This run uses the ASAP7 PDK with modified .lib files. The gates' delay, capacitance and power values were changed, so the results differ from those of the original ASAP7. The other PDK files (.lef, .gds, wire RC) are unchanged.

File: config.mk
export PLATFORM = asap7
export DESIGN_NAME = cdec8_res_monitor
export DESIGN_NICKNAME = d
export VERILOG_FILES = /design/src/rtl/cdec8_res_monitor_pkg.sv /design/src/rtl/cdec8_res_monitor_uart_tx8.sv /design/src/rtl/cdec8_res_monitor.sv
export SDC_FILE = /design/constraint.sdc
export NUM_CORES = 1
export LEC_CHECK = 0
export ABC_AREA = 0
export BUFFER_PORTS_ARGS = -buffer_cell BUFx2_ASAP7_75t_R
export CAP_MARGIN = 20
export CORE_UTILIZATION = 30
export CORNER = TC
export CTS_CLUSTER_SIZE = 40
export DETAILED_ROUTE_END_ITERATION = 6
export PLACE_DENSITY = 0.56
export SLEW_MARGIN = 5
export SYNTH_ARGS = -nofsm -noshare
export SYNTH_HDL_FRONTEND = slang
export SYNTH_SLANG_ARGS = --single-unit
export TC_NLDM_LIB_FILES = /design/modified/asap7sc7p5t_AO_RVT_TT_nldm_211120.lib /design/modified/asap7sc7p5t_INVBUF_RVT_TT_nldm_220122.lib /design/modified/asap7sc7p5t_OA_RVT_TT_nldm_211120.lib /design/modified/asap7sc7p5t_SIMPLE_RVT_TT_nldm_211120.lib /design/modified/asap7sc7p5t_SEQ_RVT_TT_nldm_220123.lib
File: constraint.sdc
# times in ps, capacitances in fF
create_clock -name clock -period 470 [get_ports clock]
set_input_delay 47 -clock clock [delete_from_list [all_inputs] [get_ports clock]]
set_output_delay 47 -clock clock [all_outputs]
set_load 3 [all_outputs]
File: src/rtl/cdec8_res_monitor_pkg.sv
// Shared constants for the CDEC8 resource monitor.
// Holds the frame header byte, the default resource count, the UART
// character length and the monitor FSM state encoding.
package cdec8_res_monitor_pkg;

  localparam logic [7:0] MON_FRAME_HDR = 8'hA5;
  localparam int         MON_NUM_RES   = 16;
  // start bit + 8 data bits + stop bit
  localparam int         MON_UART_BITS = 10;

  typedef enum logic [1:0] {
    ST_IDLE     = 2'd0,
    ST_SCAN_SET = 2'd1,
    ST_SCAN_CAP = 2'd2,
    ST_TX_BYTE  = 2'd3
  } mon_state_t;

endpackage

File: src/rtl/cdec8_res_monitor_uart_tx8.sv
// uart_tx8: 8N1 serial transmitter, LSB first, idle high.
// Ports:
//   clock, reset   system clock, synchronous active-high reset
//   start          load data and begin a character (accepted when idle or in the done cycle)
//   data[7:0]      character to send, sampled on an accepted start
//   busy           character in progress
//   done           one-cycle pulse in the last cycle of the stop bit
//   txd            serial output
module uart_tx8
  import cdec8_res_monitor_pkg::*;
#(
  parameter int CLKS_PER_BIT = 434
) (
  input  logic       clock,
  input  logic       reset,
  input  logic       start,
  input  logic [7:0] data,
  output logic       busy,
  output logic       done,
  output logic       txd
);

  localparam int CW = (CLKS_PER_BIT > 2) ? $clog2(CLKS_PER_BIT) : 1;
  localparam logic [CW-1:0] BAUD_LOAD = CW'(CLKS_PER_BIT - 1);
  localparam logic [3:0]    BITS_LOAD = 4'(MON_UART_BITS - 1);

  logic          busy_q;
  logic [9:0]    frame_q;
  logic [CW-1:0] baud_cnt_q;
  logic [3:0]    bits_left_q;
  logic          baud_tc;
  logic          load;

  assign baud_tc = (baud_cnt_q == '0);
  assign done    = busy_q && baud_tc && (bits_left_q == 4'd0);
  // A start in the done cycle chains the next character with no idle gap.
  assign load    = start && (!busy_q || done);
  assign busy    = busy_q;
  assign txd     = frame_q[0];

  always_ff @(posedge clock) begin
    if (reset) begin
      busy_q      <= 1'b0;
      frame_q     <= '1;
      baud_cnt_q  <= '0;
      bits_left_q <= 4'd0;
    end else if (load) begin
      busy_q      <= 1'b1;
      frame_q     <= {1'b1, data, 1'b0};
      baud_cnt_q  <= BAUD_LOAD;
      bits_left_q <= BITS_LOAD;
    end else if (busy_q) begin
      if (baud_tc) begin
        baud_cnt_q <= BAUD_LOAD;
        if (bits_left_q == 4'd0) begin
          busy_q <= 1'b0;
        end else begin
          bits_left_q <= bits_left_q - 4'd1;
          // Shift in ones so the line rests high once the stop bit is out.
          frame_q     <= {1'b1, frame_q[9:1]};
        end
      end else begin
        baud_cnt_q <= baud_cnt_q - 1'b1;
      end
    end
  end

endmodule

File: src/rtl/cdec8_res_monitor.sv
// cdec8_res_monitor: scans the CDEC8 observation bus and ships a snapshot
// to the PC debug monitor as one framed, checksummed UART packet.
// Ports:
//   clock, reset   system clock, synchronous active-high reset
//   resad          resource address driven to the data path
//   resdt          resource data returned for resad
//   snap_req       one-cycle request to take a snapshot
//   busy           snapshot/frame in progress
//   frame_done     one-cycle pulse after the final stop bit
//   txd            UART serial output
//
// state       | meaning
// ------------+---------------------------------------------------------
// ST_IDLE     | waiting for snap_req or auto trigger
// ST_SCAN_SET | drive resad <= idx
// ST_SCAN_CAP | capture resdt into snap_buf[idx], accumulate checksum
// ST_TX_BYTE  | send header, snap_buf[0..NUM_RES-1], checksum
module cdec8_res_monitor
  import cdec8_res_monitor_pkg::*;
#(
  parameter int CLKS_PER_BIT = 434,
  parameter int NUM_RES      = MON_NUM_RES,
  parameter int AUTO_PERIOD  = 0
) (
  input  logic       clock,
  input  logic       reset,
  output logic [7:0] resad,
  input  logic [7:0] resdt,
  input  logic       snap_req,
  output logic       busy,
  output logic       frame_done,
  output logic       txd
);

  localparam int IW = $clog2(NUM_RES) + 1;
  localparam int AW = $clog2(NUM_RES);
  localparam int TW = $clog2(NUM_RES + 2);
  localparam logic [IW-1:0] LAST_IDX  = IW'(NUM_RES - 1);
  localparam logic [TW-1:0] LAST_BYTE = TW'(NUM_RES + 1);

  mon_state_t    state_q, state_d;
  logic [IW-1:0] idx_q;
  logic [TW-1:0] tx_cnt_q;
  logic [7:0]    chk_q;
  logic [7:0]    resad_q;
  logic          frame_done_q;
  logic [31:0]   auto_cnt_q;
  logic [7:0]    snap_buf [NUM_RES];

  logic          accept;
  logic          auto_fire;
  logic          tx_start;
  logic [7:0]    tx_data;
  logic [TW-1:0] byte_sel;
  logic [AW-1:0] rd_addr;
  logic          uart_busy;
  logic          uart_done;

  assign auto_fire  = (auto_cnt_q == 32'd1);
  // A request landing in the frame_done cycle is dropped on purpose.
  assign accept     = (state_q == ST_IDLE) && !frame_done_q && (snap_req || auto_fire);
  assign busy       = (state_q != ST_IDLE);
  assign frame_done = frame_done_q;
  assign resad      = resad_q;

  always_ff @(posedge clock) begin
    if (reset) begin
      state_q <= ST_IDLE;
    end else begin
      state_q <= state_d;
    end
  end

  always_comb begin
    state_d  = state_q;
    tx_start = 1'b0;
    unique case (state_q)
      ST_IDLE: begin
        if (accept) state_d = ST_SCAN_SET;
      end
      ST_SCAN_SET: begin
        state_d = ST_SCAN_CAP;
      end
      ST_SCAN_CAP: begin
        if (idx_q == LAST_IDX) begin
          state_d  = ST_TX_BYTE;
          tx_start = 1'b1;
        end else begin
          state_d = ST_SCAN_SET;
        end
      end
      ST_TX_BYTE: begin
        if (uart_done) begin
          if (tx_cnt_q == LAST_BYTE) state_d = ST_IDLE;
          else                       tx_start = 1'b1;
        end
      end
      default: state_d = ST_IDLE;
    endcase
  end

  // Byte 0 is the header, 1..NUM_RES the buffer, NUM_RES+1 the checksum.
  // The header is launched from the last capture cycle, so select 0 there.
  always_comb begin
    byte_sel = (state_q == ST_SCAN_CAP) ? '0 : tx_cnt_q + 1'b1;
    rd_addr  = AW'(byte_sel - 1'b1);
    if (byte_sel == '0)            tx_data = MON_FRAME_HDR;
    else if (byte_sel == LAST_BYTE) tx_data = chk_q;
    else                           tx_data = snap_buf[rd_addr];
  end

  always_ff @(posedge clock) begin
    if (reset) begin
      idx_q        <= '0;
      tx_cnt_q     <= '0;
      chk_q        <= 8'h00;
      resad_q      <= 8'h00;
      frame_done_q <= 1'b0;
      auto_cnt_q   <= 32'd0;
    end else begin
      frame_done_q <= (state_q == ST_TX_BYTE) && uart_done && (tx_cnt_q == LAST_BYTE);
      case (state_q)
        ST_IDLE: begin
          if (accept) begin
            idx_q      <= '0;
            chk_q      <= 8'h00;
            auto_cnt_q <= 32'd0;
          end else if (!frame_done_q && (auto_cnt_q != 32'd0)) begin
            auto_cnt_q <= auto_cnt_q - 32'd1;
          end
        end
        ST_SCAN_SET: begin
          resad_q <= 8'(idx_q);
        end
        ST_SCAN_CAP: begin
          chk_q <= chk_q + resdt;
          if (idx_q == LAST_IDX) tx_cnt_q <= '0;
          else                   idx_q    <= idx_q + 1'b1;
        end
        ST_TX_BYTE: begin
          if (uart_done) begin
            if (tx_cnt_q == LAST_BYTE) begin
              resad_q <= 8'h00;
              if (AUTO_PERIOD != 0) auto_cnt_q <= 32'(AUTO_PERIOD);
            end else begin
              tx_cnt_q <= tx_cnt_q + 1'b1;
            end
          end
        end
        default: ;
      endcase
    end
  end

  always_ff @(posedge clock) begin
    if (state_q == ST_SCAN_CAP) snap_buf[idx_q[AW-1:0]] <= resdt;
  end

  uart_tx8 #(
    .CLKS_PER_BIT(CLKS_PER_BIT)
  ) u_uart_tx8 (
    .clock (clock),
    .reset (reset),
    .start (tx_start),
    .data  (tx_data),
    .busy  (uart_busy),
    .done  (uart_done),
    .txd   (txd)
  );

endmodule

File: asap7_excerpts/config.mk
# From asap7/config.mk (excerpt)
# The design's config.mk overrides what is set with ?=.
export DONT_USE_CELLS          = *x1p*_ASAP7* *xp*_ASAP7*
export DONT_USE_CELLS          += SDF* ICG*
export PLACE_DENSITY ?= 0.60
export MIN_ROUTING_LAYER       ?= M2
export MIN_CLK_ROUTING_LAYER   ?= M4
export MAX_ROUTING_LAYER       ?= M7
File: asap7_excerpts/tech.lef
# From asap7/lef/asap7_tech_1x_201209.lef (excerpt)
LAYER M2
  TYPE ROUTING ;
  DIRECTION HORIZONTAL ;
  WIDTH 0.018 ;
  PITCH 0.045 0.036 ;
END M2
LAYER M3
  TYPE ROUTING ;
  DIRECTION VERTICAL ;
  PITCH 0.036 ;
  WIDTH 0.018 ;
END M3
LAYER M4
  TYPE ROUTING ;
  DIRECTION HORIZONTAL ;
  PITCH 0.048 ;
  WIDTH 0.024 ;
END M4
LAYER M5
  TYPE ROUTING ;
  DIRECTION VERTICAL ;
  PITCH 0.048 ;
  WIDTH 0.024 ;
END M5
LAYER M6
  TYPE ROUTING ;
  DIRECTION HORIZONTAL ;
  PITCH 0.064 ;
  WIDTH 0.032 ;
END M6
LAYER M7
  TYPE ROUTING ;
  DIRECTION VERTICAL ;
  PITCH 0.064 ;
  WIDTH 0.032 ;
  TYPE ROUTING ;
  DIRECTION VERTICAL ;
END M7
# From asap7/lef/asap7sc7p5t_28_R_1x_220121a.lef (excerpt)
SITE asap7sc7p5t
  CLASS CORE ;
  SIZE 0.054 BY 0.270 ;
END asap7sc7p5t
File: asap7_excerpts/setRC.tcl
# From asap7/setRC.tcl (excerpt)
# kohm/um and fF/um, for estimates until the routed wires are extracted.
set_layer_rc -layer M2 -resistance 4.62311E-02 -capacitance 1.84542E-01
set_layer_rc -layer M3 -resistance 3.63251E-02 -capacitance 1.53955E-01
set_layer_rc -layer M4 -resistance 2.03083E-02 -capacitance 1.89434E-01
set_layer_rc -layer M5 -resistance 1.93005E-02 -capacitance 1.71593E-01
set_layer_rc -layer M6 -resistance 1.18619E-02 -capacitance 1.76146E-01
set_layer_rc -layer M7 -resistance 1.25311E-02 -capacitance 1.47030E-01
set_wire_rc -signal -resistance 3.23151E-02 -capacitance 1.73323E-01
set_wire_rc -clock -resistance 5.13971E-02 -capacitance 1.44549E-01
File: asap7_excerpts/modified/cells.lib
/* Modified .lib (not the original ASAP7 values) */
/* Excerpt of the modified library that the flow read. It holds, for a selection of cell families,
   the type with the most instances after synthesis (run 1). Some cells of the worst setup path
   after layout (run 1) are included. Some of that path's arcs have their delay table, with only the
   index points near the path's slews and loads. Where several tables fit an arc's edges, the
   slowest sets its delay; tables that set no delay on this path are left out. Further tables are
   examples, with their first few index points only. All files have the units and conditions of the
   first. Other cells, attributes and tables are omitted. */
/* /design/modified/asap7sc7p5t_AO_RVT_TT_nldm_211120.lib (modified) */
library (asap7sc7p5t_AO_RVT_TT_nldm_211120) {
  delay_model : table_lookup;
  capacitive_load_unit (1,ff);
  leakage_power_unit : "1pW";
  time_unit : "1ps";
  voltage_unit : "1V";
  nom_voltage : 0.7;
  lu_table_template (delay_template_7x7_x1) {
    variable_1 : input_net_transition;
    variable_2 : total_output_net_capacitance;
  }
  power_lut_template (power_template_7x7_x1) {
    variable_1 : input_transition_time;
    variable_2 : total_output_net_capacitance;
  }
  cell (AO21x1_ASAP7_75t_R) {
    area : 0.08748;
    leakage_power () {
      value : 171.08;
    }
    pin (Y) {
      direction : output;
      function : "(A1 * A2) + (B)";
      internal_power () {
        related_pin : "B";
        when : "(!A1 * !A2)";
        rise_power (power_template_7x7_x1) {
          index_1 ("5, 10, 20");
          index_2 ("0.72, 1.44, 2.88");
          values ( \
            "0.0960184, 0.0998697, 0.103023", \
            "0.0920664, 0.0957001, 0.0989691", \
            "0.0881942, 0.0912567, 0.0953819" \
          );
        }
      }
    }
    pin (A1) {
      direction : input;
      capacitance : 0.600507;
    }
    pin (A2) {
      direction : input;
      capacitance : 0.615622;
    }
    pin (B) {
      direction : input;
      capacitance : 0.616396;
    }
  }
  cell (AOI211x1_ASAP7_75t_R) {
    area : 0.17496;
    pin (Y) {
      direction : output;
      function : "(!A1 * !B * !C) + (!A2 * !B * !C)";
      timing () {
        related_pin : "B";
        timing_sense : negative_unate;
        timing_type : combinational;
        when : "(!A1 * A2 * !C)";
        cell_rise (delay_template_7x7_x1) {
          index_1 ("10, 20");
          index_2 ("0.72, 1.44");
          values ( \
            "16.478, 21.43", \
            "19.3638, 24.3709" \
          );
        }
      }
    }
    pin (A1) {
      direction : input;
      capacitance : 0.88706;
    }
    pin (A2) {
      direction : input;
      capacitance : 0.977463;
    }
    pin (B) {
      direction : input;
      capacitance : 0.951126;
    }
    pin (C) {
      direction : input;
      capacitance : 1.04133;
    }
  }
}
/* /design/modified/asap7sc7p5t_INVBUF_RVT_TT_nldm_220122.lib (modified) */
library (asap7sc7p5t_INVBUF_RVT_TT_nldm_211120) {
  lu_table_template (delay_template_7x7_x1) {
    variable_1 : input_net_transition;
    variable_2 : total_output_net_capacitance;
  }
  cell (BUFx2_ASAP7_75t_R) {
    area : 0.0729;
    leakage_power () {
      value : 121.419;
    }
    pin (Y) {
      direction : output;
      function : "A";
      timing () {
        related_pin : "A";
        timing_sense : positive_unate;
        timing_type : combinational;
        cell_rise (delay_template_7x7_x1) {
          index_1 ("5, 10, 20");
          index_2 ("1.44, 2.88");
          values ( \
            "20.9097, 25.0035", \
            "23.1046, 27.1124", \
            "27.0934, 31.1283" \
          );
        }
      }
    }
    pin (A) {
      direction : input;
      capacitance : 0.65182;
    }
  }
  cell (INVx1_ASAP7_75t_R) {
    area : 0.04374;
    leakage_power () {
      value : 65.9949;
    }
    pin (Y) {
      direction : output;
      function : "!A";
      timing () {
        related_pin : "A";
        timing_sense : negative_unate;
        timing_type : combinational;
        cell_rise (delay_template_7x7_x1) {
          index_1 ("10, 20, 40");
          index_2 ("0.72, 1.44");
          values ( \
            "8.26439, 11.0351", \
            "11.0135, 14.5052", \
            "14.9054, 19.6637" \
          );
        }
      }
    }
    pin (A) {
      direction : input;
      capacitance : 0.551736;
    }
  }
}
/* /design/modified/asap7sc7p5t_OA_RVT_TT_nldm_211120.lib (modified) */
library (asap7sc7p5t_OA_RVT_TT_nldm_211120) {
  lu_table_template (delay_template_7x7_x1) {
    variable_1 : input_net_transition;
    variable_2 : total_output_net_capacitance;
  }
  power_lut_template (power_template_7x7_x1) {
    variable_1 : input_transition_time;
    variable_2 : total_output_net_capacitance;
  }
  cell (OA21x2_ASAP7_75t_R) {
    area : 0.10206;
    leakage_power () {
      value : 133.367;
    }
    pin (Y) {
      direction : output;
      function : "(A1 * B) + (A2 * B)";
      timing () {
        related_pin : "A2";
        timing_sense : positive_unate;
        timing_type : combinational;
        cell_fall (delay_template_7x7_x1) {
          index_1 ("20, 40");
          index_2 ("1.44, 2.88");
          values ( \
            "30.5245, 34.2647", \
            "37.0246, 40.7864" \
          );
        }
      }
      internal_power () {
        related_pin : "B";
        when : "(!A1 * A2)";
        rise_power (power_template_7x7_x1) {
          index_1 ("5, 10");
          index_2 ("1.44, 2.88");
          values ( \
            "0.135589, 0.142142", \
            "0.132699, 0.139053" \
          );
        }
      }
    }
    pin (A1) {
      direction : input;
      capacitance : 0.454841;
    }
    pin (A2) {
      direction : input;
      capacitance : 0.479611;
    }
    pin (B) {
      direction : input;
      capacitance : 0.469576;
    }
  }
}
/* /design/modified/asap7sc7p5t_SIMPLE_RVT_TT_nldm_211120.lib (modified) */
library (asap7sc7p5t_SIMPLE_RVT_TT_nldm_211120) {
  lu_table_template (delay_template_7x7_x1) {
    variable_1 : input_net_transition;
    variable_2 : total_output_net_capacitance;
  }
  cell (AND2x2_ASAP7_75t_R) {
    area : 0.08748;
    leakage_power () {
      value : 203.709;
    }
    pin (Y) {
      direction : output;
      function : "(A * B)";
      timing () {
        related_pin : "A";
        timing_sense : positive_unate;
        timing_type : combinational;
        cell_rise (delay_template_7x7_x1) {
          index_1 ("5, 10, 20");
          index_2 ("1.44, 2.88, 5.76");
          values ( \
            "27.4702, 32.5357, 41.3365", \
            "29.1826, 34.2328, 43.0675", \
            "32.4461, 37.4877, 46.2998" \
          );
        }
      }
    }
    pin (A) {
      direction : input;
      capacitance : 0.473659;
    }
    pin (B) {
      direction : input;
      capacitance : 0.515796;
    }
  }
  cell (FAx1_ASAP7_75t_R) {
    area : 0.20412;
    pin (CON) {
      direction : output;
      function : "(!A * !B) + (!A * !CI) + (!B * !CI)";
      timing () {
        related_pin : "CI";
        timing_sense : negative_unate;
        timing_type : combinational;
        when : "(!A * B)";
        cell_rise (delay_template_7x7_x1) {
          index_1 ("20, 40, 80");
          index_2 ("0.72, 1.44, 2.88");
          values ( \
            "34.6354, 43.4742, 60.5966", \
            "44.2241, 53.3758, 70.5063", \
            "57.6613, 69.9901, 90.3357" \
          );
        }
      }
    }
    pin (SN) {
      direction : output;
      function : "(A * B * !CI) + (A * !B * CI) + (!A * B * CI) + (!A * !B * !CI)";
    }
    pin (A) {
      direction : input;
      capacitance : 1.71734;
    }
    pin (B) {
      direction : input;
      capacitance : 1.87691;
    }
    pin (CI) {
      direction : input;
      capacitance : 1.40479;
    }
  }
  cell (MAJx2_ASAP7_75t_R) {
    area : 0.13122;
    leakage_power () {
      value : 265.465;
    }
    pin (Y) {
      direction : output;
      function : "(A * B) + (A * C) + (B * C)";
    }
    pin (A) {
      direction : input;
      capacitance : 0.561761;
    }
    pin (B) {
      direction : input;
      capacitance : 1.06005;
    }
    pin (C) {
      direction : input;
      capacitance : 0.901469;
    }
  }
  cell (NAND2x1_ASAP7_75t_R) {
    area : 0.08748;
    leakage_power () {
      value : 97.622;
    }
    pin (Y) {
      direction : output;
      function : "(!A) + (!B)";
      timing () {
        related_pin : "A";
        timing_sense : negative_unate;
        timing_type : combinational;
        cell_fall (delay_template_7x7_x1) {
          index_1 ("5, 10, 20, 40");
          index_2 ("1.44, 2.88");
          values ( \
            "13.4198, 19.2217", \
            "15.3168, 21.1512", \
            "18.3973, 24.6228", \
            "22.8327, 30.1099" \
          );
        }
      }
    }
    pin (A) {
      direction : input;
      capacitance : 1.02979;
    }
    pin (B) {
      direction : input;
      capacitance : 1.02994;
    }
  }
  cell (NOR2x1_ASAP7_75t_R) {
    area : 0.08748;
    leakage_power () {
      value : 54.9821;
    }
    pin (Y) {
      direction : output;
      function : "(!A * !B)";
      timing () {
        related_pin : "A";
        timing_sense : negative_unate;
        timing_type : combinational;
        cell_rise (delay_template_7x7_x1) {
          index_1 ("5, 10");
          index_2 ("0.72, 1.44, 2.88");
          values ( \
            "16.903, 22.0127, 32.079", \
            "19.6414, 24.7915, 34.9101" \
          );
        }
      }
    }
    pin (A) {
      direction : input;
      capacitance : 0.941278;
    }
    pin (B) {
      direction : input;
      capacitance : 0.956149;
    }
  }
  cell (OR3x1_ASAP7_75t_R) {
    area : 0.08748;
    leakage_power () {
      value : 74.0899;
    }
    pin (Y) {
      direction : output;
      function : "(A) + (B) + (C)";
      timing () {
        related_pin : "A";
        timing_sense : positive_unate;
        timing_type : combinational;
        cell_rise (delay_template_7x7_x1) {
          index_1 ("5, 10, 20");
          index_2 ("0.72, 1.44, 2.88");
          values ( \
            "13.3047, 16.365, 22.1807", \
            "14.9804, 18.0349, 23.8598", \
            "17.8554, 20.9173, 26.7486" \
          );
        }
      }
    }
    pin (A) {
      direction : input;
      capacitance : 0.508698;
    }
    pin (B) {
      direction : input;
      capacitance : 0.475633;
    }
    pin (C) {
      direction : input;
      capacitance : 0.475879;
    }
  }
  cell (TIELOx1_ASAP7_75t_R) {
    area : 0.04374;
    leakage_power () {
      value : 1.3907;
    }
    pin (L) {
      direction : output;
      function : "0";
    }
  }
  cell (XNOR2x2_ASAP7_75t_R) {
    area : 0.16038;
    leakage_power () {
      value : 163.211;
    }
    pin (Y) {
      direction : output;
      function : "(A * B) + (!A * !B)";
      timing () {
        related_pin : "B";
        timing_sense : negative_unate;
        timing_type : combinational;
        when : "!A";
        cell_fall (delay_template_7x7_x1) {
          index_1 ("40, 80");
          index_2 ("1.44, 2.88, 5.76");
          values ( \
            "66.6156, 72.3668, 81.7424", \
            "75.5099, 81.2196, 90.5664" \
          );
        }
      }
    }
    pin (A) {
      direction : input;
      capacitance : 1.06992;
    }
    pin (B) {
      direction : input;
      capacitance : 1.03438;
    }
  }
}
/* /design/modified/asap7sc7p5t_SEQ_RVT_TT_nldm_220123.lib (modified) */
library (asap7sc7p5t_SEQ_RVT_TT_nldm_220123) {
  lu_table_template (delay_template_7x7) {
    variable_1 : input_net_transition;
    variable_2 : total_output_net_capacitance;
  }
  power_lut_template (passive_power_template_7x1) {
    variable_1 : input_transition_time;
  }
  cell (DFFHQNx1_ASAP7_75t_R) {
    area : 0.2916;
    leakage_power () {
      value : 170.005;
    }
    pin (QN) {
      direction : output;
      function : "IQN";
      timing () {
        related_pin : "CLK";
        timing_sense : non_unate;
        timing_type : rising_edge;
        cell_fall (delay_template_7x7) {
          index_1 ("20, 40");
          index_2 ("1.44, 2.88, 5.76");
          values ( \
            "76.226, 87.6174, 104.646", \
            "83.9384, 95.3275, 112.359" \
          );
        }
      }
    }
    pin (CLK) {
      direction : input;
      capacitance : 0.384536;
      internal_power () {
        when : "(!D * !QN)";
        fall_power (passive_power_template_7x1) {
          index_1 ("5, 10");
          values ( \
            "0.539407, 0.536181" \
          );
        }
      }
    }
    pin (D) {
      direction : input;
      capacitance : 0.452646;
    }
    ff (IQN,IQNN) {
      clocked_on : "CLK";
      next_state : "!D";
    }
  }
}
# results with the modified .lib
**Use of the excerpt's cells after synthesis (run 1)**

Instances and area:

| cell | number | area of all instances (µm²) |
|---|---|---|
| DFFHQNx1 | 209 | 60.944 |
| OA21x2 | 127 | 12.962 |
| AO21x1 | 126 | 11.022 |
| NAND2x1 | 97 | 8.486 |
| NOR2x1 | 92 | 8.048 |
| AND2x2 | 91 | 7.961 |
| BUFx2 | 85 | 6.196 |
| INVx1 | 39 | 1.706 |
| OR3x1 | 21 | 1.837 |
| XNOR2x2 | 12 | 1.925 |
| AOI211x1 | 10 | 1.750 |
| MAJx2 | 4 | 0.525 |
| FAx1 | 3 | 0.612 |
| TIELOx1 | 1 | 0.044 |
| other types (28) | 214 | 26.273 |
| all cells | 1131 | 150.291 |

**Worst setup path after layout (run 1), arc by arc**

Loads are pin plus wire capacitance. Wire resistance can move a delay away from a plain table lookup.

- Kind: flip-flop to flip-flop
- Launch clock arrival: 108.3 ps

Arc by arc:

| cell | timing arc | edge in and out | wire delay to the input (ps) | input slew (ps) | load (fF) | arc delay (ps) |
|---|---|---|---|---|---|---|
| DFFHQNx1 | CLK to QN | rise to fall | 0.0 | 23.1 | 1.56 | 78.3 |
| INVx1 | A to Y | fall to rise | 0.1 | 35.4 | 1.09 | 16.3 |
| NAND2x1 | A to Y | rise to fall | 0.0 | 18.2 | 1.61 | 18.5 |
| FAx1 | CI to CON | fall to rise | 0.2 | 21.1 | 1.90 | 49.4 |
| FAx1 | A to CON | rise to fall | 0.2 | 84.6 | 2.01 | 58.5 |
| MAJx2 | C to Y | fall to fall | 0.2 | 71.2 | 1.86 | 65.9 |
| MAJx2 | C to Y | fall to fall | 0.2 | 22.8 | 2.33 | 51.8 |
| FAx1 | CI to CON | fall to rise | 0.1 | 24.9 | 1.21 | 43.0 |
| XNOR2x2 | B to Y | rise to fall | 0.1 | 78.4 | 1.66 | 76.0 |
| OA21x2 | A2 to Y | fall to fall | 0.1 | 21.4 | 1.03 | 29.9 |
| AOI211x1 | B to Y | fall to rise | 0.0 | 11.5 | 0.51 | 15.5 |

- Arrival: 612.6 ps
- Required time: 559.6 ps
- Path slack: -53.0 ps

# results with the modified .lib
==> summary.md, run 1 <==
| Metric | Value |
|---|---|
| Status | finished with violations |
| Violated checks | negative setup slack |
| Synthesized area per cell | 0.133 um2 |
| M4 Usage GRT | 0.972% |
| GRT Total Usage | 6.14% |
| Setup WS post-layout | -53.0 ps |
| Vias per cell | between 7 and 8 |
| Max-slew violations | 0 |
| Worst-Skew Late Latency | 110 ps |
| Setup TNS Final | -111 ps |
| DP Cell Count | 1306 |
| Cell area after synthesis | 150 um2 |
| Chip Height | about 24 um |
| Clock sinks | around 210 |
| Die W | 24.4 um |
| Finished Layout Cells | roughly 1300 |
| Final GP Congestion | around 0.55 |
| Syn-to-layout area delta | 8.08% |
| M3 routed WL | 1450 um |
| Critical Path Source Type | flip-flop |
| Clock buffer depth | 3 |
| Synth top cells by count | DFFHQNx1, OA21x2, AO21x1, NAND2x1, NOR2x1 |
| Critical Path AT | 613 ps |
| Io pins | 22 |
| Final WL | 3050 um |
| RSZ-0062 raised after global routing | true |
| Vias in the first global route | 8743 |
| Die area | 594 um2 |
| Worst r2r path cells | 10 |
| Worst hold path class | in -> reg |
| Pre-CTS WS | -46.3 ps |
| Root Buffer | BUFx8 |
| CP Max Fanout | 2 |
| Comb power frac | 35.8% |
| Largest cells by area after synthesis | DFFHQNx1, OA21x2, AO21x1 |
| Clock skew | 13.6 ps |
| M3 GRT Util | between 10% and 20% |
| Initial Util | 30.4% |
| Worst Hold Depth | 2 |
| Post-synth top area share | 40.6% |
| Clock Pin Slew Worst Setup and Hold Paths | 23 ps |
| Final HPWL DP | ~2100 um |
| Hold slack | 1.58 ps |
| Critical Path RT | 560 ps |
| CTS buffer count | 12 |
| Min Tclk post-route | ~520 ps |
| Peak VDD IR | 4450 uV |
| ANT cells | 0 |
| Largest area contributor in the netlist | DFFHQNx1 |
| Ys Warns | 1 |
| TritonCTS clock tree | built |
| Row cnt | slightly above 80 |
| Nets@finish | 1179 |
| Main flop type after synthesis | DFFHQNx1 |
| Fraction of layout cells with a size suffix above 1 | 35.9% |
| M2 WL | 1400 um |
| Global-route wire length before repair | 4700 um |
| Worst setup EP type | flip-flop |
| H-tree depth | 1 |
| Post-DRT Antenna Nets | 0 |
| Final period util | 111% |
| Number of remaining DRC errors | 0 |
| Core area | 495 um2 |
| NetSw | 497 uW |
| Pwr dens | ~9000 mW/mm2 |
| Most common cell in the synthesized netlist | DFFHQNx1 |
| GR Util M2 | about 16% |
| Leak | 151 nW |
| Async SR Flop Fraction | 0% |
| Seq/Total Area, Yosys | 40.6% |
| Pint | 971 uW |
| Slew headroom | 50.2% |
| Number of DRC markers in iteration 0 | 212 |
| Critical path class | reg -> reg |
| Netlist cell types | 42 |
| Final setup viols | 4 |
| M4 WL | 142 um |
| Clock Power Share | between 20% and 30% |
| PortBufs | 18 |
| Largest net degree at the start of global routing | 34 |
| Final hold viol count | 0 |
| Max_cap viols | 0 |
| WL per Instance | 2.28 um |
| Fmax | 1.91 GHz |
| Sw Share | 33.8% |
| GRT overflow | 0 |
| Seq pwr share | between 40 and 50% |
| DRT Pass-1 Iters | 4 |
| Total number of vias | ~9900 |
| Slew @ Worst Pin | 159 ps |
| Grt peak-use layer | M2 |
| Seq cells post-synth | 209 |
| Tot Pwr | 1.47 mW |
| Cells after synthesis | roughly 1100 |
-- area by class of cell --
type | count | area (um2)
Fill cell | 2199 | 333
Inverter | 39 | 1.71
Clock inverter | 6 | 0.831
Tap cell | 164 | 4.78
Multi-Input combinational cell | 794 | 81.2
Clock buffer | 14 | 3.65
Timing Repair Buffer | 106 | 9.21
Tie cell | 3 | 0.131
Sequential cell | 209 | 61.0
-- cells in the final DEF, fill, tap and decap left out, drive strengths merged, types with 20 or more instances in the layout --
master,instances
NOR2,94
NAND2,97
OA211,20
AND2,92
AOI21,41
DFFHQN,209
BUF,120
AO21,126
INV,44
OA21,127
OR3,21
AND4,20
AND3,41
-- critical path, stage by stage, from the launching register on --
cell and delay [ps]:
DFFHQNx1 78, INVx1 16, NAND2x1 18, FAx1 49
FAx1 58, MAJx2 66, MAJx2 52, FAx1 43
XNOR2x2 76, OA21x2 30, AOI211x1 15
-- power by group through the flow --
stage	combinational, mW	clock [mW]	sequential [mW]
3_5_place_dp	0.520	0	0.663
5_1_grt	0.555	0.322	0.646
6_report	0.525	0.301	0.642
4_1_cts	0.524	0.308	0.643
3_3_place_gp	0.520	0	0.663
2_1_floorplan	0.418	0	0.667
-- final timing paths --
| check | startpoint | end | slack [ps] |
|---|---|---|---|
| worst max-delay path | chk_q[0] | chk_q[6] | -53 |
| worst min-delay path | resdt[4] | snap_buf[1][4] | 2 |
| worst max register to register | chk_q[0] | chk_q[6] | -53 |
| worst min register to register | resad[4] | resad[4] | 67 |
-- cells by family after synthesis --
| logic type | share of synthesized area [%] |
|---|---|
| other | 0.0291 |
| XOR/XNOR | 2.28 |
| flip-flops | 40.6 |
| buffers and inverters | 5.51 |
| AND/OR/NAND/NOR | 24.5 |
| AO/OA/AOI/OAI | 26.4 |
| adder cells (fa/ha/maj) | 0.757 |
-- per-layer routing --
metal,part of all wire [%],up-vias
M1,-,3953
M2,46,5551
M3,48,320
M4,4.7,43
M5,1.8,0
M6,0,0
M7,0,-
-- metrics by stage --
step | utilization, % | cell area, um2
2_1_floorplan | - | 150
3_3_place_gp | 31.7 | 157
3_5_place_dp | 31.7 | 157
4_1_cts | 32.7 | 162
5_1_grt | 32.8 | 162
6_report | 32.8 | 162
-- registers in the layout, summed over array words and instances, names as in the netlist --
| register | flops |
|---|---|
| u_uart_tx8.bits_left_q | 4 |
| tx_cnt_q | 5 |
| u_uart_tx8.frame_q | 9 |
| idx_q | 5 |
| state_q | 2 |
| snap_buf | 128 |
| frame_done | 1 |
| u_uart_tx8.busy | 1 |
| u_uart_tx8.baud_cnt_q | 9 |
| chk_q | 8 |
| resad | 5 |
| auto_cnt_q | 32 |
-- timing repair --
item	CTS	global route
setup buffers	0	3
endpoints found under the setup margin	6	15
pin swaps	1	1
gates resized for setup	1	3
hold buffers	6	0
hold endpoints to repair	45	0
No activity file was read; power rests on OpenSTA's default activity.
==> run 2, diff against run 1 <==
--- a/config.mk
+++ b/config.mk
@@ -6,7 +6,7 @@
 export NUM_CORES = 1
 export LEC_CHECK = 0
 export ABC_AREA = 0
-export BUFFER_PORTS_ARGS = -buffer_cell BUFx2_ASAP7_75t_R
+export BUFFER_PORTS_ARGS = -buffer_cell BUFx4_ASAP7_75t_R
 export CAP_MARGIN = 20
 export CORE_UTILIZATION = 30
 export CORNER = TC
# results with the modified .lib
==> run 2 against run 1 <==
The flow still finishes with violations (negative setup slack); combinational power grew 2%; highest routed layer is now M7; clock skew grew 1.5 ps; largest cell class unchanged; clock-buffer cell count shrank 1; largest power group unchanged.
==> summary.md, run 2 (synthesis results as in run 1) <==
| Metric | Value |
|---|---|
| Highest routed layer | M7 |
| PortBufs | 18 (unchanged) |
| Vias per cell | 7.32 (-0.90%) |
| Leak | 152 nW (+0.41%) |
| M2 WL | 1370 um (-1.7%) |
| DRT Pass-1 Iters | 4 (unchanged) |
| Comb power frac | 36.3% (+0.5 points) |
| Row cnt | 82 (unchanged) |
| Final WL | 3000 um (-1.5%) |
| Seq pwr share | 43.6% (about the same) |
| Syn-to-layout area delta | 8.24% |
| Slew headroom | 49.9% (-0.28 points) |
| Global-route wire length before repair | 4690 um (-0.32%) |
| M3 routed WL | 1420 um (-2.1%) |
| Final GP Congestion | 0.558 (+1.6%) |
| Core Util, Final | 32.9% (+0.047 points) |
| Largest net degree at the start of global routing | 33 (-2.9%) |
| Initial Util | 30.4% (unchanged) |
| Commonest non-fill, non-tap cell in the layout | DFFHQNx1 |
| TritonCTS clock tree | built |
| Clock Pin Slew Worst Setup and Hold Paths | 24 ps (about the same) |
| Core area | 495 um2 (unchanged) |
| H-tree depth | 1 (unchanged) |
| Number of remaining DRC errors | 0 (unchanged) |
| Root Buffer | BUFx8 |
| Most frequent cells in the layout | DFFHQNx1, OA21x2, AO21x1, NAND2x1, NOR2x1 |
| Min Tclk post-route | 522 ps (-1.11 ps) |
| Pwr dens | 9060 mW/mm2 (+0.19%) |
| Final period util | 111% (-0.24 points) |
| Fmax | 1.92 GHz (+0.21%) |
| M4 WL | 144 um (+1.4%) |
| Critical Path Source Type | flip-flop |
| Worst path slowest cell | DFFHQNx1 |
| Max incr delay on CP | 77 ps (about the same) |
| Io pins | 22 (unchanged) |
| Clock skew | 15.0 ps (+1.46 ps) |
| ANT cells | 0 (unchanged) |
| Die area | 594 um2 (unchanged) |
| Worst hold path class | in -> reg |
| Post-DRT Antenna Nets | 0 (unchanged) |
| Slew @ Worst Pin | 160 ps (+0.890 ps) |
| Max_cap viols | 0 (unchanged) |
| RSZ-0062 raised after global routing | true |
| Final setup viols | 3 (-1) |
| Worst-Skew Late Latency | 111 ps (about the same) |
| GRT overflow | 0 (unchanged) |
| Max-slew violations | 0 (unchanged) |
| Chip Height | 24.4 um (unchanged) |
| Critical path class | reg -> reg |
| Critical Path RT | 554 ps (-5 ps) |
| Peak VDD IR | 4400 uV (-1.1%) |
| Die W | 24.4 um (unchanged) |
| CP Cell Sequence | INVx1 > NAND2x1 > FAx1 > FAx1 > MAJx2 > MAJx2 > FAx1 > XNOR2x2 > OA21x2 > AOI211x1 |
| Pint | 971 uW (about the same) |
| Setup WS post-layout | -51.9 ps (+1.11 ps) |
| Sw Share | 34.1% (+0.22 points) |
| Most used cell, CP | FAx1 |
| Clock sinks | 209 (unchanged) |
| Total number of vias | 9749 (-1.2%) |
| Final hold viol count | 0 (unchanged) |
| Largest register FFs | 128 (unchanged) |
| Vias in the first global route | 8966 (+2.6%) |
| Fraction of layout cells with a size suffix above 1 | 35.6% (-0.31 points) |
| Status | finished with violations |
| Number of DRC markers in iteration 0 | 164 (-23%) |
| Clock buffer depth | 3 (unchanged) |
| WL per Instance | 2.25 um (-1.2%) |
| Setup TNS Final | -104 ps (+6.75 ps) |
| Final HPWL DP | 2060 um (-0.33%) |
| Critical Path AT | 606 ps (-7 ps) |
| NetSw | 502 uW (+0.99%) |
| CP Max Fanout | 2 (unchanged) |
| Worst setup EP type | flip-flop |
| GRT Total Usage | 6.07% (-0.066 points) |
| CTS buffer count | 12 (unchanged) |
| Tot Pwr | 1.47 mW (+0.34%) |
| Violated checks | negative setup slack |
| Nets@finish | 1176 (-0.25%) |
| Clock Power Share | 20.1% (-0.4 points) |
[run 2: cell types whose count changed in the layout (fill, tap and decap cells not counted), sizes merged]
cell / before / now
BUF: 120 / 116
[run 2: path summary, 6_finish.rpt]
kind,start,end,slack (ps),cells past startpoint
min reg2reg,resad[3],resad[3],67,1
max,chk_q[0],chk_q[6],-52,10
max reg2reg,chk_q[0],chk_q[6],-52,10
min,snap_req,auto_cnt_q[29],4,4
[run 2: layout make-up]
type | instances | area (um2)
Tie cell | 3 | 0.131
Inverter | 39 | 1.71
Clock inverter | 6 | 0.802
Sequential cell | 209 | 61.0
Fill cell | 2212 | 332
Timing Repair Buffer | 103 | 9.49
Clock buffer | 13 | 3.53
Multi-Input combinational cell | 794 | 81.3
Tap cell | 164 | 4.78
[run 2: metrics by stage]
stage / area [um2] / setup slack (ps) / cells / hold WS (ps)
after floorplan: 150 / -54.5 / 1133 / 54.4
final: 163 / -51.9 / 1331 / 3.97
after global routing: 163 / -69.0 / 1331 / 0.915
after CTS: 162 / -53.1 / 1326 / 0.344
after detailed placement: 157 / -38.9 / 1301 / 68.1
after global placement: 157 / -40.0 / 1301 / 67.2
[run 2: repair_timing]
| item | 4_1_cts | 5_1_grt |
|---|---|---|
| setup buffers | 1 | 5 |
| pin swaps | 0 | 4 |
| resized for setup | 2 | 1 |
| endpoints found under the hold margin | 79 | 0 |
| endpoints found under the setup margin | 5 | 15 |
| hold buffers | 5 | 0 |
| cloned | 0 | 0 |
[run 2: layer usage]
layer,vias up,global-route usage (%)
M2,5465,15.4
M6,2,0
M1,3947,-
M7,-,0
M4,38,1.02
M3,295,12.1
M5,2,0.973
[run 2: power by group through the flow]
stage | clock network, mW | registers, mW | logic (mW)
after floorplan | 0 | 0.667 | 0.418
after global placement | 0 | 0.663 | 0.521
after detailed placement | 0 | 0.663 | 0.522
after CTS | 0.302 | 0.643 | 0.527
after global routing | 0.317 | 0.645 | 0.563
final | 0.296 | 0.642 | 0.535
[run 2: critical path: cells and delay by family, from the launching register on]
kind,cells,cell delay (ps)
simple gates,1,18
buf+inv,1,16
compound gates,2,46
xor+xnor,1,76
flops,1,77
fa+ha+maj,5,262
==> run 3, diff against run 2 <==
--- a/config.mk
+++ b/config.mk
@@ -8,6 +8,7 @@
 export ABC_AREA = 0
 export BUFFER_PORTS_ARGS = -buffer_cell BUFx4_ASAP7_75t_R
 export CAP_MARGIN = 20
+export CORE_ASPECT_RATIO = 1.75
 export CORE_UTILIZATION = 30
 export CORNER = TC
 export CTS_CLUSTER_SIZE = 40
# results with the modified .lib
==> run 3 against run 2 <==
The flow still finishes with violations (negative setup slack); critical path depth is the same; clock skew shrank 6.6 ps; combinational power shrank 3%; utilization grew 0.17 points; clock power shrank 8.4%; global-route usage grew 0.30 points; hold slack gained 0.73 ps; via count grew 0.35%; wire length grew 5.2%; total power shrank 2.7%; highest routed layer is now M5; clock-buffer cell count shrank 2; flip-flop and latch count is the same; largest power group unchanged; critical path type unchanged.
==> summary.md, run 3 (synthesis results as in run 1) <==
| Metric | Value |
|---|---|
| Syn-to-layout area delta | 8.99% |
| Final period util | 111% (about the same) |
| Fmax | 1.92 GHz (about the same) |
| Status | finished with violations |
| Final setup viols | 3 (unchanged) |
| Vias in the first global route | 9299 (+3.7%) |
| Core Util, Final | 33.0% (+0.17 points) |
| PortBufs | 18 (unchanged) |
| Final hold viol count | 0 (unchanged) |
| Chip Height | 31.6 um (+30%) |
| Largest register FFs | 128 (unchanged) |
| Vias per cell | 7.07 (-3.5%) |
| GRT Total Usage | 6.38% (+0.30 points) |
| Buf/Inv on CP | 1 (unchanged) |
| Critical path class | reg -> reg |
| Root Buffer | BUFx8 |
| Initial Util | 30.3% (-0.054 points) |
| Fraction of layout cells with a size suffix above 1 | 35.7% (+0.12 points) |
| Min Tclk post-route | 522 ps (-0.0221 ps) |
| Leak | 151 nW (-0.39%) |
| Critical Path RT | 549 ps (-5 ps) |
| Pwr dens | 8750 mW/mm2 (-3.4%) |
| Number of remaining DRC errors | 0 (unchanged) |
| Slew headroom | 48.7% (-1.2 points) |
| Commonest non-fill, non-tap cell in the layout | DFFHQNx1 |
| TritonCTS clock tree | built |
| Die area | 598 um2 (+0.59%) |
| Final HPWL DP | 2270 um (+10%) |
| Clock sinks | 209 (unchanged) |
| Worst setup EP type | flip-flop |
| Worst path slowest cell | DFFHQNx1 |
| Max_cap viols | 0 (unchanged) |
| ANT cells | 0 (unchanged) |
| CP Max Fanout | 2 (unchanged) |
| Critical Path Source Type | flip-flop |
| DRT Pass-1 Iters | 4 (unchanged) |
| H-tree depth | 1 (unchanged) |
| Slew @ Worst Pin | 164 ps (+3.95 ps) |
| Clock buffer depth | 3 (unchanged) |
| Post-DRT Antenna Nets | 0 (unchanged) |
| Total number of vias | 9783 (+0.35%) |
| Peak VDD IR | 4070 uV (-7.5%) |
| CP Cell Sequence | INVx1 > NAND2x1 > FAx1 > FAx1 > MAJx2 > MAJx2 > FAx1 > XNOR2x2 > OA21x2 > AOI211x1 |
| GRT overflow | 0 (unchanged) |
| Clock Pin Slew Worst Setup and Hold Paths | 24 ps (about the same) |
| Global-route wire length before repair | 4910 um (+4.8%) |
| Clock skew | 8.40 ps (-6.64 ps) |
| Critical Path AT | 601 ps (-5 ps) |
| Setup TNS Final | -88.2 ps (+15.8 ps) |
| Nets@finish | 1176 (unchanged) |
| Number of DRC markers in iteration 0 | 179 (+9.1%) |
| Violated checks | negative setup slack |
| Final WL | 3160 um (+5.2%) |
| WL per Instance | 2.28 um (+1.2%) |
| Final GP Congestion | 0.581 (+4.0%) |
| Worst-Skew Late Latency | 101 ps (-10 ps) |
| Largest net degree at the start of global routing | 33 (unchanged) |
| Max incr delay on CP | 77 ps (about the same) |
| Max-slew violations | 0 (unchanged) |
| Most frequent cells in the layout | DFFHQNx1, OA21x2, AO21x1, NAND2x1, NOR2x1 |
| Most used cell, CP | FAx1 |
| Io pins | 22 (unchanged) |
| Die W | 18.9 um (-22%) |
| Pre-CTS WS | -40.8 ps (-1.92 ps) |
| RSZ-0062 raised after global routing | true |
| Worst hold path class | in -> reg |
| CTS buffer count | 11 (-1) |
| Row cnt | 109 (+33%) |
| Family with the most delay on the worst path | adder cells |
| Setup WS post-layout | -51.8 ps (+0.0221 ps) |
| Core area | 496 um2 (+0.18%) |
## run 3: changes by cell type in the layout (fill, tap and decap cells not counted), sizes merged
cell  change
BUF       -1
## run 3: power by group
| part | switching [mW] | internal (mW) | total (mW) |
|---|---|---|---|
| clock | 0.165 | 0.106 | 0.271 |
| combinational | 0.276 | 0.244 | 0.520 |
| sequential | 0.0463 | 0.596 | 0.642 |
## run 3: area by class of cell
class	instances	area, um2
fillers	2253	332
multi-input cells	794	81.3
flip-flops and latches	209	61.0
repair buffers	104	9.64
well taps	218	6.36
clock buffers	11	3.09
inverters	39	1.71
clock inverters	6	0.671
tie cells	3	0.131
## run 3: repair_timing
action                                 CTS  global route
hold buffers                             4             1
setup endpoints to repair                3             9
setup buffers                            1             4
endpoints found under the hold margin   54             1
pin swaps                                0             6
gates resized for setup                  0             5
## run 3: worst min-delay path, stage by stage
cell and delay [ps]:
BUFx4 29, INVx1 17, NAND2x1 15, OA21x2 18
## run 3: worst paths after layout
kind,cells past startpoint,endpoint,slack [ps],from
worst min register to register,1,resad[4],67,resad[4]
worst max-delay path,10,chk_q[6],-52,chk_q[0]
worst max register to register,10,chk_q[6],-52,chk_q[0]
worst min-delay path,4,snap_buf[10][3],5,resdt[3]
## run 3: per-layer routing
layer | wire length (um) | share of wire [%] | track usage, %
M2 | 1120 | 35 | 12.0
M3 | 1840 | 58 | 15.9
M4 | 106 | 3.4 | 0.747
M5 | 96 | 3.0 | 1.71
M6 | 0 | 0 | 0
M7 | 0 | 0 | 0
## run 3: per-stage QoR
step,instances,cell area [um2],total power [mW],hold WS [ps]
5_1_grt,1384,164,1.49,0.561
4_1_cts,1380,163,1.43,1.13
2_1_floorplan,1133,150,1.08,54.4
3_3_place_gp,1358,159,1.17,67.4
3_5_place_dp,1358,159,1.17,66.7
6_report,1384,164,1.43,4.69
